### src/rtl/lut_neuron_rw.sv
// Runtime-loadable LUT neuron: the truth table is loaded serially into distributed RAM, then served one lookup per cycle.
// Optional load checksum (cfg_chk / cfg_err ports) is compiled in with LUT_NEURON_CHECKSUM_EN.
module lut_neuron_rw #(
  parameter int IN_BITS  = 7,
  parameter int OUT_BITS = 2,
  parameter int DEPTH    = 2**IN_BITS
) (
  input  logic                clk,
  input  logic                rst_n,
  input  logic                cfg_start,
  input  logic                cfg_valid,
  input  logic [OUT_BITS-1:0] cfg_data,
`ifdef LUT_NEURON_CHECKSUM_EN
  input  logic [15:0]         cfg_chk,
  output logic                cfg_err,
`endif
  output logic                cfg_ready,
  output logic                cfg_done,
  output logic                tbl_loaded,
  input  logic                in_valid,
  input  logic [IN_BITS-1:0]  in_data,
  output logic                in_ready,
  output logic                out_valid,
  output logic [OUT_BITS-1:0] out_data,
  input  logic                out_ready,
  output logic [1:0]          dbg_state
);

  // Handshake: a beat moves on a rising edge where valid and ready are both high.
  // Ready is combinational from state, out_valid, out_ready and cfg_start; valid never
  // depends on ready. in_ready is held low during a cfg_start cycle so no lookup slips in.

  typedef enum logic [1:0] {
    EMPTY = 2'd0,
    LOAD  = 2'd1,
    RUN   = 2'd2,
    DRAIN = 2'd3
  } state_t;

  localparam int ADDR_W = IN_BITS + 1;

  state_t              state, state_nxt;
  logic [ADDR_W-1:0]   addr;
  logic                start_pend;
  logic                load_enter;
  logic                wr_en;
  logic                last_beat;
  logic                chk_ok;
  logic                accept;
  logic [OUT_BITS-1:0] mem [DEPTH];

  assign wr_en     = (state == LOAD) && cfg_valid && !cfg_start;
  assign last_beat = wr_en && (addr == ADDR_W'(DEPTH - 1));
  assign accept    = in_valid && in_ready;
  assign dbg_state = state;

  always_ff @(posedge clk or negedge rst_n) begin
    if (!rst_n) state <= EMPTY;
    else        state <= state_nxt;
  end

  always_comb begin
    state_nxt  = state;
    load_enter = 1'b0;
    case (state)
      EMPTY: begin
        if (cfg_start) begin
          state_nxt  = LOAD;
          load_enter = 1'b1;
        end
      end
      LOAD: begin
        if (cfg_start)      load_enter = 1'b1;
        else if (last_beat) state_nxt  = chk_ok ? RUN : EMPTY;
      end
      RUN: begin
        if (cfg_start) begin
          if (out_valid) begin
            state_nxt = DRAIN;
          end else begin
            state_nxt  = LOAD;
            load_enter = 1'b1;
          end
        end
      end
      DRAIN: begin
        // Leave once the held result has been taken (or already is gone).
        if (start_pend && (!out_valid || out_ready)) begin
          state_nxt  = LOAD;
          load_enter = 1'b1;
        end
      end
      default: state_nxt = EMPTY;
    endcase
  end

  always_comb begin
    cfg_ready = (state == LOAD);
    in_ready  = (state == RUN) && !cfg_start && (!out_valid || out_ready);
  end

  always_ff @(posedge clk or negedge rst_n) begin
    if (!rst_n) begin
      addr       <= '0;
      start_pend <= 1'b0;
      cfg_done   <= 1'b0;
      tbl_loaded <= 1'b0;
    end else begin
      cfg_done   <= last_beat && chk_ok;
      tbl_loaded <= (state_nxt == RUN);
      if (load_enter)                              start_pend <= 1'b0;
      else if (state == RUN && cfg_start && out_valid) start_pend <= 1'b1;
      if (load_enter)  addr <= '0;
      else if (wr_en)  addr <= addr + ADDR_W'(1);
    end
  end

  // Table storage: written only during LOAD, read asynchronously, never reset.
  always_ff @(posedge clk) begin
    if (wr_en) mem[addr[IN_BITS-1:0]] <= cfg_data;
  end

  always_ff @(posedge clk or negedge rst_n) begin
    if (!rst_n) begin
      out_valid <= 1'b0;
      out_data  <= '0;
    end else if (accept) begin
      out_valid <= 1'b1;
      out_data  <= mem[in_data];
    end else if (out_ready) begin
      out_valid <= 1'b0;
    end
  end

`ifdef LUT_NEURON_CHECKSUM_EN
  logic [15:0] sum;
  logic [15:0] chk_reg;

  assign chk_ok = ((sum + 16'(cfg_data)) == chk_reg);

  always_ff @(posedge clk or negedge rst_n) begin
    if (!rst_n) begin
      sum     <= '0;
      chk_reg <= '0;
      cfg_err <= 1'b0;
    end else begin
      cfg_err <= last_beat && !chk_ok;
      if (cfg_start && state != DRAIN) chk_reg <= cfg_chk;
      if (load_enter)  sum <= '0;
      else if (wr_en)  sum <= sum + 16'(cfg_data);
    end
  end
`else
  assign chk_ok = 1'b1;
`endif

endmodule

### config.mk
export PLATFORM = ihp-sg13g2
export DESIGN_NAME = lut_neuron_rw
export DESIGN_NICKNAME = d
export VERILOG_FILES = /design/src/rtl/lut_neuron_rw.sv
export SDC_FILE = /design/constraint.sdc
export NUM_CORES = 1
export LEC_CHECK = 0
export BUFFER_PORTS_ARGS = -buffer_cell sg13g2_buf_2
export CAP_MARGIN = 30
export CORE_ASPECT_RATIO = 0.7
export CORE_UTILIZATION = 60
export CTS_CLUSTER_SIZE = 8
export DETAILED_ROUTE_END_ITERATION = 7
export GPL_TIMING_DRIVEN = 1
export PLACE_DENSITY = 0.8
export SYNTH_ARGS = -nofsm -noshare
export SYNTH_HDL_FRONTEND = slang
export SYNTH_SLANG_ARGS = --single-unit
export TNS_END_PERCENT = 30
### constraint.sdc
create_clock -name clk -period 2.69 [get_ports clk]
set_input_delay 0 -clock clk [delete_from_list [all_inputs] [get_ports clk]]
set_output_delay 0 -clock clk [all_outputs]
set_load 0.01 [all_outputs]
After elaboration in Yosys (flattened, before gate mapping)
Memory sizes are Yosys's and may differ from the RTL's. A register that Yosys moved wholly into a read port is not among the register bits.
Index checks and enable logic that the tools add are counted.
{ "word_totals": {"word_cells": 51, "ramBits": 256, "inputBits": 15, "output_inout_bits": 9, "regBits": 14, "n_memories": 1} }
{ "classes": {"addsub": 1, "n_reduce_logical": 18, "muxes": 20, "n_eq_ne": 5} }
{ "mem_list": {"columns": ["name", "words", "word_bits", "rd", "rd_clocked_by_memory_dff", "wr", "line", "text"], "rows": [
  ["mem", 128, 2, 1, 1, 1, "50", "logic [OUT_BITS-1:0] mem [DEPTH];"]
]} }
{ "op_table": {"columns": ["op", "n"], "rows": [
  ["$mux 8", 2],
  ["$mux 2", 6],
  ["$mux 1", 10],
  ["$logic_and 1x1->1", 9],
  ["$add 8x1->8 const B", 1],
  ["$eq 8x7->1 const B", 1],
  ["$pmux 2 s4", 1],
  ["$eq 2x2->1 const B", 3],
  ["$reduce_bool 2->1", 3],
  ["$logic_not 1->1", 3],
  ["$pmux 1 s3", 1],
  ["$eq 2x1->1 const B", 1],
  ["$logic_not 2->1", 1],
  ["$reduce_or 2->1", 1],
  ["$logic_or 1x1->1", 1]
]} }

Longest topological paths before layout
Gate-level depths: netlist of run 1.
{ "logic_depth": {"word_depth": 8, "ltp_mapped": 10, "depth_no_buf": 6} }

Worst setup path after synthesis of run 1
Ideal clock, no wire load.
{ "synth_timing": {"kind": "reg-to-reg", "from": "register state[0] (netlist: dbg_state[0])", "to": "memory mem[66][0]", "n_path_buf": 3, "period_less_slack_ps": 1341, "setup_ps": 122, "required_time_ps": 2568, "arrival_time_ps": 1218, "stages_incl_launch_ff": 10, "path_slack_ps": 1349, "cell_sequence": "dfrbpq_1 > nor2b_2 > and2_1 > buf_8 > nor2b_2 > nand3b_1 > buf_4 > buf_16 > nor2_2 > mux2_1"} }
{ "synth_via": {"elab_chain_len": 5} }
{ "synth_rtl": {"columns": ["element", "line", "text"], "rows": [
  ["start: declaration", "42", "state_t state, state_nxt;"],
  ["start signal: assignment", "59", "else state <= state_nxt;"],
  ["$eq 2x1->1", null, null],
  ["net cfg_ready", "17", "output logic cfg_ready,"],
  ["$logic_and 1x1->1 (2 in series)", "52", "assign wr_en = (state == LOAD) && cfg_valid && !cfg_start;"],
  ["$mux 1", "120", "if (wr_en) mem[addr[IN_BITS-1:0]] <= cfg_data;"],
  ["$mux 1 (implied by the code)", "120", null],
  ["end: declaration", "50", null]
]} }
The timed path passes the listed nets, and every way through them passes these cells.

Worst setup path after layout of run 1
{ "layout_timing": {"from": "register state[0] (netlist: dbg_state[0])", "to": "memory mem[106][1]"} }
{ "layout_via": {"elab_chain_len": 5} }
{ "layout_rtl": {"columns": ["element", "line"], "rows": [
  ["$eq 2x1->1", "52"],
  ["$logic_and 1x1->1 (2 in series)", "52"],
  ["$mux 1", "120"],
  ["$mux 1 (implied by the code)", "120"]
]} }
No other way between the ends.

==> flow_summary.ini, run 1 <==
[setup_path]
worst_path_max_delay_cell = buf_1
path_max_fanout = 8
max_stage_delay_ns = 0.32
required_ns = 2.87
crit_type = reg -> reg
timing.rr.start = dbg_state[0]
setup.worst_path.start_class = register
path_cells = nor2b_2 -> and2_1 -> nor2b_2 -> nand3b_1 -> buf_1 -> nor2_1 -> mux2_1
reg2regPathDepth = 7
arrival_ns = 2.11
reg2reg_to = mem[106][1]
regToRegSetupSlack_ns = 0.76
cp_top_family = simple AND/OR/NAND/NOR gates
cp-end-kind = register
critical_path_buf_inv_count = 1
crit_top_cell = nor2b_2

[logic_synthesis]
ys_seq_area_frac = 0.539
syn_area_um2 = 24700
yosysWarnings = 1
synthCells = 1056
ys_seq_elements = 272
synth_top_area_share = 0.539
synth_cell_type_count = 35
synth.area.top_cells = dfrbpq_1 54%, mux2_1 23%, mux4_1 7.2%
yosysTopAreaCell = dfrbpq_1
syn_area_per_cell_um2 = 23.4

[clock_network]
cts_resized = 0
post-cts-setup-buffers = 0
root_buffer = buf_8
cts_tree = built
path_clk_slew_ns = 0.03
ctsHoldBuffers = 5
clk_latency_ns = 0.31
clockBufferDepth = 3
clock_sinks = 272
numCtsBuffers = 43
h-tree-depth = 3

[route]
dr_wl_metal3_mm = 22.5
drtAntennaViolNets = 0
post_drt_wl_per_cell_um = 32.3
viasPerCell = 6.07
vias = 8497
drtIter0Drc = 394
firstDrtPassIters = 4
wl_metal4_um = 898
drc = 0
wl_mm = 45.2
wl_metal2_mm = 21.8

[timing]
max_slew.worst_pin.slew_ns = 0.571
setup_viol = 0
final_hold_viol_count = 0
fmax_mhz = 518
drv_fanout = 0
fin_crit_sh = 0.718
setup_ws_ns = 0.758
slew_viol_final = 0
rsz0062_at_grt = no
final.setup.tns_ns = 0
hold_ws_ns = 0.0333
skew_ns = 0.0102
fin_crit_ns = 1.93
relSlewSlack = 0.772

[power]
power_leakage_uw = 0.920
combPwrFrac = 0.036
switching_share = 0.148
pwr_density_cell_nw_per_um2 = 330
switchingPower_uw = 1400
internal_power_uw = 8060
ir_worst_vdd_mv = 5.89
clockPowerShare = 0.380
seqPwrFrac = 0.584

[global_route]
grt_max_degree = 9
grt_pass1_vias = 9415
grt_util_all_layers = 0.105
grt_pass1_wl_mm = 68.9
grt_antenna_before_repair = 0
gr-total-overflow = 0

[placement]
port-buffer-count = 23
gp_congestion = 0.491
place_ws_ns = 0.779
hpwl_mm = 34.6
place_area_um2 = 26600

[layout]
area_delta_synth_final_pct = 15.9
mostFrequentLayoutCells = 311 x mux2_1, 272 x dfrbpq_1, 256 x tiehi, 94 x nor2_1, 94 x buf_1
nets = 1410
fill_cells = 1676
register_area_um2 = 13300
drive_gt1_frac = 0.0858
multi_input_area_um2 = 10400
diodes = 0
final_common_cell = mux2_1
design_area_um2 = 28700

[worst_hold_path]
min_path_cells = 3
min_to = out_data[0]
hp-start = in_data[5]
hold_class = in -> reg

[floorplanning]
die_h_um = 205
initial_core_util = 0.614
io_pins = 24
die_w_um = 278
row_count = 44
die_area_um2 = 56900
coreArea_um2 = 40300
nWellTaps = 0

[status]
status = completed

[run]
maxCapViolations = 0
synth_stat cells:
cell	instances
and3_1	1
inv_2	1
a221oi_1	11
xor2_1	2
buf_8	11
or3_1	1
and2_1	12
inv_1	12
or4_1	4
a21o_1	2
mux4_1	47
nor2_1	94
buf_1	47
nor4_1	3
tiehi	1
buf_16	2
nand3_1	4
nand2_1	54
nand2b_1	22
nor3_1	8
o21ai_1	14
nand4_1	7
nor2b_2	3
or2_1	5
a21oi_1	7
a22oi_1	8
dfrbpq_1	272
nor2b_1	16
buf_4	5
mux2_1	311
nand3b_1	2
buf_2	20
xnor2_1	5
nand2_2	31
nor2_2	11
metal layers:
layer,vias to the layer above,GRT usage,share of wire
Metal5,-,0,0.00097
Metal3,161,0.191,0.50
Metal2,3906,0.233,0.48
Metal1,4424,-,-
Metal4,6,0.00107,0.020
worst reg2reg max path, stage delays in order, from the launching register on:
cell and delay (ns):
dfrbpq_1 0.23, nor2b_2 0.17, and2_1 0.19, nor2b_2 0.18
nand3b_1 0.25, buf_1 0.32, nor2_1 0.25, mux2_1 0.22
worst max-delay path by stage:
| stage | from | endpoint | cells after the start |
|---|---|---|---|
| 4_1_cts | dbg_state[0] | mem[106][1] | 7 |
| 2_1_floorplan | dbg_state[0] | mem[66][0] | 9 |
| 3_3_place_gp | dbg_state[0] | mem[34][0] | 7 |
| 3_5_place_dp | dbg_state[0] | mem[106][1] | 7 |
| 5_1_grt | dbg_state[0] | mem[106][1] | 7 |
| 6_report | dbg_state[0] | mem[106][1] | 7 |
flip-flops by register name, summed over array words and instances (netlist names):
name / flops
cfg_done: 1
out_valid: 1
addr: 8
start_pend: 1
dbg_state: 2
mem: 256
out_data: 2
tbl_loaded: 1
area by class of cell:
| class | count | share of cell area |
|---|---|---|
| flip-flops and latches | 272 | 0.465 |
| tie cells | 256 | 0.0648 |
| inverters | 13 | 0.00253 |
| clock buffers | 49 | 0.0707 |
| repair buffers | 124 | 0.0346 |
| multi-input cells | 685 | 0.363 |
power by group through the flow:
stage | clock (uW) | sequential, uW | combinational, uW
after floorplan | 0 | 5560 | 260
after global placement | 0 | 5570 | 320
after detailed placement | 0 | 5570 | 324
after CTS | 3620 | 5520 | 329
after global routing | 3750 | 5520 | 367
final | 3600 | 5530 | 340
cell families after synthesis:
kind of cell,share of synthesized area
buf+inv,0.0411
mux,0.300
xor+xnor,0.00411
flops,0.539
other cells,0.000293
compound gates,0.0187
simple gates,0.0968
per-stage QoR:
stage               total power (uW)   util  std cells
floorplan                       5820      -       1311
global placement                5890  0.659       1345
detailed placement              5890  0.659       1345
CTS                             9470  0.711       1399
global route                    9650  0.711       1399
finish                          9460  0.711       1399
No activity file was read; power rests on OpenSTA's default activity.
==> inputs of run 2 (changes only) <==
--- a/config.mk
+++ b/config.mk
@@ -8,11 +8,11 @@
 export BUFFER_PORTS_ARGS = -buffer_cell sg13g2_buf_2
 export CAP_MARGIN = 30
 export CORE_ASPECT_RATIO = 0.7
-export CORE_UTILIZATION = 60
+export CORE_UTILIZATION = 56
 export CTS_CLUSTER_SIZE = 8
 export DETAILED_ROUTE_END_ITERATION = 7
 export GPL_TIMING_DRIVEN = 1
-export PLACE_DENSITY = 0.8
+export PLACE_DENSITY = 0.78
 export SYNTH_ARGS = -nofsm -noshare
 export SYNTH_HDL_FRONTEND = slang
 export SYNTH_SLANG_ARGS = --single-unit
==> constraint.sdc (replaced) <==
create_clock -name clk -period 1.7 [get_ports clk]
set_input_delay 0 -clock clk [delete_from_list [all_inputs] [get_ports clk]]
set_output_delay 0 -clock clk [all_outputs]
set_load 0.01 [all_outputs]
==> run 2 against run 1 <==
Register-to-register slack got worse by 0.65 ns. Routed wire length rose by 1.2%. Sequential share of layout area down 0.61 points. Global-route usage down 0.54 points. Via count grew 0.49%. Worst setup slack worse by 0.65 ns. First-iteration DRC count down 1.8%. Largest cell class unchanged. Largest power group unchanged. Highest routed layer unchanged.
==> flow_summary.ini, run 2 (synthesized netlist as in run 1, its figures left out) <==
[placement]
hpwl_mm = 35.1
gp_congestion = 0.486
place_area_um2 = 26900
place_ws_ns = 0.0856
placed_cells = 1370
port-buffer-count = 23

[floorplanning]
io_pins = 24
die_w_um = 286
initial_core_util = 0.568
nWellTaps = 0
row_count = 46
die_area_um2 = 60400
coreArea_um2 = 43600
die_h_um = 211

[timing]
setup_ws_ns = 0.108
drv_fanout = 0
fmax_mhz = 628
hold_ws_ns = 0.0515
fin_crit_sh = 0.936
final_hold_viol_count = 0
relSlewSlack = 0.807
rsz0062_at_grt = no
slew_viol_final = 0
fin_crit_ns = 1.59
final.setup.tns_ns = 0
skew_ns = 0.0160
setup_viol = 0
max_slew.worst_pin.slew_ns = 0.484

[worst_hold_path]
hp-start = in_data[6]
hold_class = in -> reg
min_path_cells = 5

[global_route]
grt_antenna_before_repair = 0
gr-total-overflow = 0
grt_util_all_layers = 0.100
grt_pass1_vias = 9532
grt_max_degree = 9
grt_pass1_wl_mm = 69.5

[layout]
largest_reg_flops = 256
nets = 1435
area_delta_synth_final_pct = 17.4
diodes = 0
fill_cells = 1920
mostFrequentLayoutCells = 311 x mux2_1, 272 x dfrbpq_1, 256 x tiehi, 94 x nor2_1, 91 x buf_1
drive_gt1_frac = 0.105
design_area_um2 = 29000
final_cells = 1424
final_common_cell = mux2_1

[setup_path]
max_stage_delay_ns = 0.24
worst_path_max_delay_cell = dfrbpq_1
startpoint = dbg_state[0]
timing.rr.start = dbg_state[0]
crit_type = reg -> reg
path_max_fanout = 8
required_ns = 1.89
crit_top_cell = nor2b_2
arrival_ns = 1.78
reg2regPathDepth = 8
setup.worst_path.start_class = register
path_cells = nor2b_2 -> and2_1 -> nor2b_2 -> nand3b_1 -> buf_4 -> buf_1 -> nor2_2 -> mux2_1
cp-end-kind = register

[route]
firstDrtPassIters = 5
viasPerCell = 6.00
vias = 8539
drc = 0
wl_mm = 45.7
drtAntennaViolNets = 0
post_drt_wl_per_cell_um = 32.1
drtIter0Drc = 387

[clock_network]
path_clk_slew_ns = 0.03
cts_tree = built
root_buffer = buf_8
h-tree-depth = 3
clock_sinks = 272
clockBufferDepth = 3
numCtsBuffers = 43
clk_latency_ns = 0.32

[status]
status = completed

[power]
pwr_density_cell_nw_per_um2 = 517
ir_worst_vdd_mv = 11.4
power_leakage_uw = 1.11

[run]
maxCapViolations = 0
## run 2: cell count changes in the layout (fill, tap and decap cells not counted)
cell / delta
dlygate4sd3_1: -2
buf_4: +11
buf_1: -3
buf_2: +12
buf_8: +7
## run 2: per-layer routing
layer / GRT usage / part of all wire / routed length, um
Metal3: 0.188 / 0.51 / 23400
Metal5: 0 / 0.00048 / 22
Metal2: 0.211 / 0.47 / 21300
Metal4: 0.00219 / 0.022 / 992
## run 2: cell type report
type | count | area, um^2 | share of cell area
timing repair buffer | 149 | 1370 | 0.0472
tie | 256 | 1860 | 0.0640
multi-input combinational | 685 | 10400 | 0.358
sequential | 272 | 13300 | 0.459
clock buffer | 49 | 2030 | 0.0698
inverter | 13 | 72.6 | 0.00250
## run 2: worst paths after layout
check	endpoint	slack [ns]
max	mem[82][1]	0.11
min	out_data[0]	0.05
max reg2reg	mem[82][1]	0.11
min reg2reg	mem[102][0]	0.31
max in group asynchronous	out_data[1]	1.51
min in group asynchronous	addr[7]	0.11
## run 2: timing repair
item | in CTS | in global routing
setup buffers | 0 | 2
gates resized for setup | 0 | 1
hold endpoints to repair | 5 | 0
endpoints found under the setup margin | 0 | 7
hold buffers | 3 | 0
## run 2: power by group
| group | total, uW | switching, uW | internal (uW) |
|---|---|---|---|
| registers | 8740 | 17.8 | 8720 |
| logic | 565 | 313 | 252 |
| clock network | 5720 | 1930 | 3790 |
## run 2: worst max-delay path: cells and delay by family (launching register included)
kind          cells  cell delay (ns)
buf+inv           2             0.29
mux               1             0.18
simple gates      5             0.76
flops             1             0.24
## run 2: stage by stage
stage	total power (uW)	utilization
2_1_floorplan	9210	-
3_3_place_gp	9350	0.618
3_5_place_dp	9360	0.618
4_1_cts	15000	0.666
5_1_grt	15300	0.667
6_report	15000	0.667
==> inputs of run 3 (changes only) <==
--- a/config.mk
+++ b/config.mk
@@ -8,11 +8,11 @@
 export BUFFER_PORTS_ARGS = -buffer_cell sg13g2_buf_2
 export CAP_MARGIN = 30
 export CORE_ASPECT_RATIO = 0.7
-export CORE_UTILIZATION = 56
+export CORE_UTILIZATION = 60
 export CTS_CLUSTER_SIZE = 8
 export DETAILED_ROUTE_END_ITERATION = 7
 export GPL_TIMING_DRIVEN = 1
-export PLACE_DENSITY = 0.78
+export PLACE_DENSITY = 0.8
 export SYNTH_ARGS = -nofsm -noshare
 export SYNTH_HDL_FRONTEND = slang
 export SYNTH_SLANG_ARGS = --single-unit
==> constraint.sdc (replaced) <==
create_clock -name clk -period 1.66 [get_ports clk]
set_input_delay 0 -clock clk [delete_from_list [all_inputs] [get_ports clk]]
set_output_delay 0 -clock clk [all_outputs]
set_load 0.01 [all_outputs]
==> run 3 against run 2 <==
Non-clock buffer count down 5. Fmax rose by 5.0%. Utilization grew 5.2 points. Sequential share of layout area is 0.14 points higher. Design area is 0.28% lower. Clock-buffer cell count stayed put. Register-to-register slack better by 0.04 ns. Hold slack got worse by 0.0076 ns. Die area down 5.7%.
==> flow_summary.ini, run 3 (synthesized netlist as in run 1, its figures left out) <==
[layout]
design_area_um2 = 29000
fill_cells = 1638
diodes = 0
nets = 1430
mostFrequentLayoutCells = 311 x mux2_1, 271 x dfrbpq_1, 256 x tiehi, 94 x nor2_1, 75 x buf_1
largest_reg_flops = 256
multi_input_area_um2 = 10400
register_area_um2 = 13300
drive_gt1_frac = 0.113
area_delta_synth_final_pct = 17.1
final_common_cell = mux2_1

[status]
status = completed

[run]
maxCapViolations = 0

[setup_path]
reg2reg_to = mem[90][1]
timing.rr.start = dbg_state[0]
cp-end-kind = register
reg2regPathDepth = 8
arrival_ns = 1.70
crit_path_end = mem[90][1]
crit_type = reg -> reg
path_max_fanout = 8
regToRegSetupSlack_ns = 0.14
setup.worst_path.start_class = register
startpoint = dbg_state[0]
required_ns = 1.84

[clock_network]
numCtsBuffers = 43
clk_latency_ns = 0.30
clock_sinks = 272
h-tree-depth = 3
cts_tree = built
clockBufferDepth = 3
root_buffer = buf_8
path_clk_slew_ns = 0.03

[placement]
gp_congestion = 0.482
place_ws_ns = 0.0310
port-buffer-count = 23
place_area_um2 = 26800
hpwl_mm = 34.6

[timing]
slew_viol_final = 0
drv_fanout = 0
setup_viol = 0
skew_ns = 0.00490
fmax_mhz = 660
fin_crit_sh = 0.913
relSlewSlack = 0.791
max_slew.worst_pin.slew_ns = 0.524
final_hold_viol_count = 0
rsz0062_at_grt = no
fin_crit_ns = 1.52
final.setup.tns_ns = 0
setup_ws_ns = 0.144

[global_route]
grt_util_all_layers = 0.107
use_metal4 = 0
metal3_usage = 0.192
grt_most_used_layer = Metal2
gr-total-overflow = 0
grt_pass1_wl_mm = 70.0
grt_pass1_vias = 9625
use_metal2 = 0.240
grt_antenna_before_repair = 0
grt_max_degree = 9

[floorplanning]
die_h_um = 205
coreArea_um2 = 40300
row_count = 44
die_area_um2 = 56900
initial_core_util = 0.614
die_w_um = 278
io_pins = 24
nWellTaps = 0

[route]
viasPerCell = 6.02
drc = 0
drtIter0Drc = 363
firstDrtPassIters = 4
vias = 8546
post_drt_wl_per_cell_um = 32.2
drtAntennaViolNets = 0
wl_mm = 45.6

[power]
total_power_uw = 15400
pwr_density_cell_nw_per_um2 = 530
power_leakage_uw = 0.910
ir_worst_vdd_mv = 5.87

[worst_hold_path]
hold_class = in -> reg
-- run 3: cell count changes in the layout (fill, tap and decap cells not counted), sizes merged --
cell         change
dlygate4sd3      +2
buf              -7
-- run 3: what timing repair did --
action                                  4_1_cts  5_1_grt
hold buffers                                  5        0
setup buffers                                 0        1
endpoints found under the hold margin         7        0
endpoints found under the setup margin        0       75
resized for setup                             0        2
-- run 3: final cells by class --
class                      instances  share of cell area
tie                              256              0.0641
sequential                       272               0.460
inverter                          13             0.00251
timing repair buffer             144              0.0444
clock buffer                      49              0.0700
multi-input combinational        685               0.359
-- run 3: worst max-delay path: stages (launching register included) --
cell,delay [ns]
dfrbpq_2,0.21
nor2b_2,0.15
and2_2,0.18
nor2b_2,0.15
nand3b_1,0.12
buf_4,0.15
buf_1,0.14
nor2_2,0.10
mux2_1,0.18
-- run 3: metrics by stage --
step / hold slack [ns] / instances / utilization
floorplan: 0.0970 / 1311 / -
global placement: 0.192 / 1364 / 0.666
detailed placement: 0.194 / 1364 / 0.666
CTS: 0.0132 / 1418 / 0.718
global route: 0.0150 / 1419 / 0.718
finish: 0.0439 / 1419 / 0.718
-- run 3: power by group --
group	internal, uW	switching [uW]	total (uW)
combinational	255	312	567
sequential	8930	18.7	8950
clock	3880	1950	5830
total	13100	2280	15400
-- run 3: how the worst min path moves through the flow --
stage	startpoint	to	depth (start not counted)
floorplan	rst_n	addr[0]	0
global placement	rst_n	addr[7]	1
detailed placement	rst_n	addr[7]	1
CTS	in_data[5]	out_data[0]	3
global route	in_data[5]	out_data[0]	3
finish	in_data[5]	out_data[0]	3
-- run 3: routing by layer --
metal   vias up  routed length, um
Metal1     4460                  -
Metal2     3916              22100
Metal3      167              22600
Metal4        3                964
Metal5        -                 20
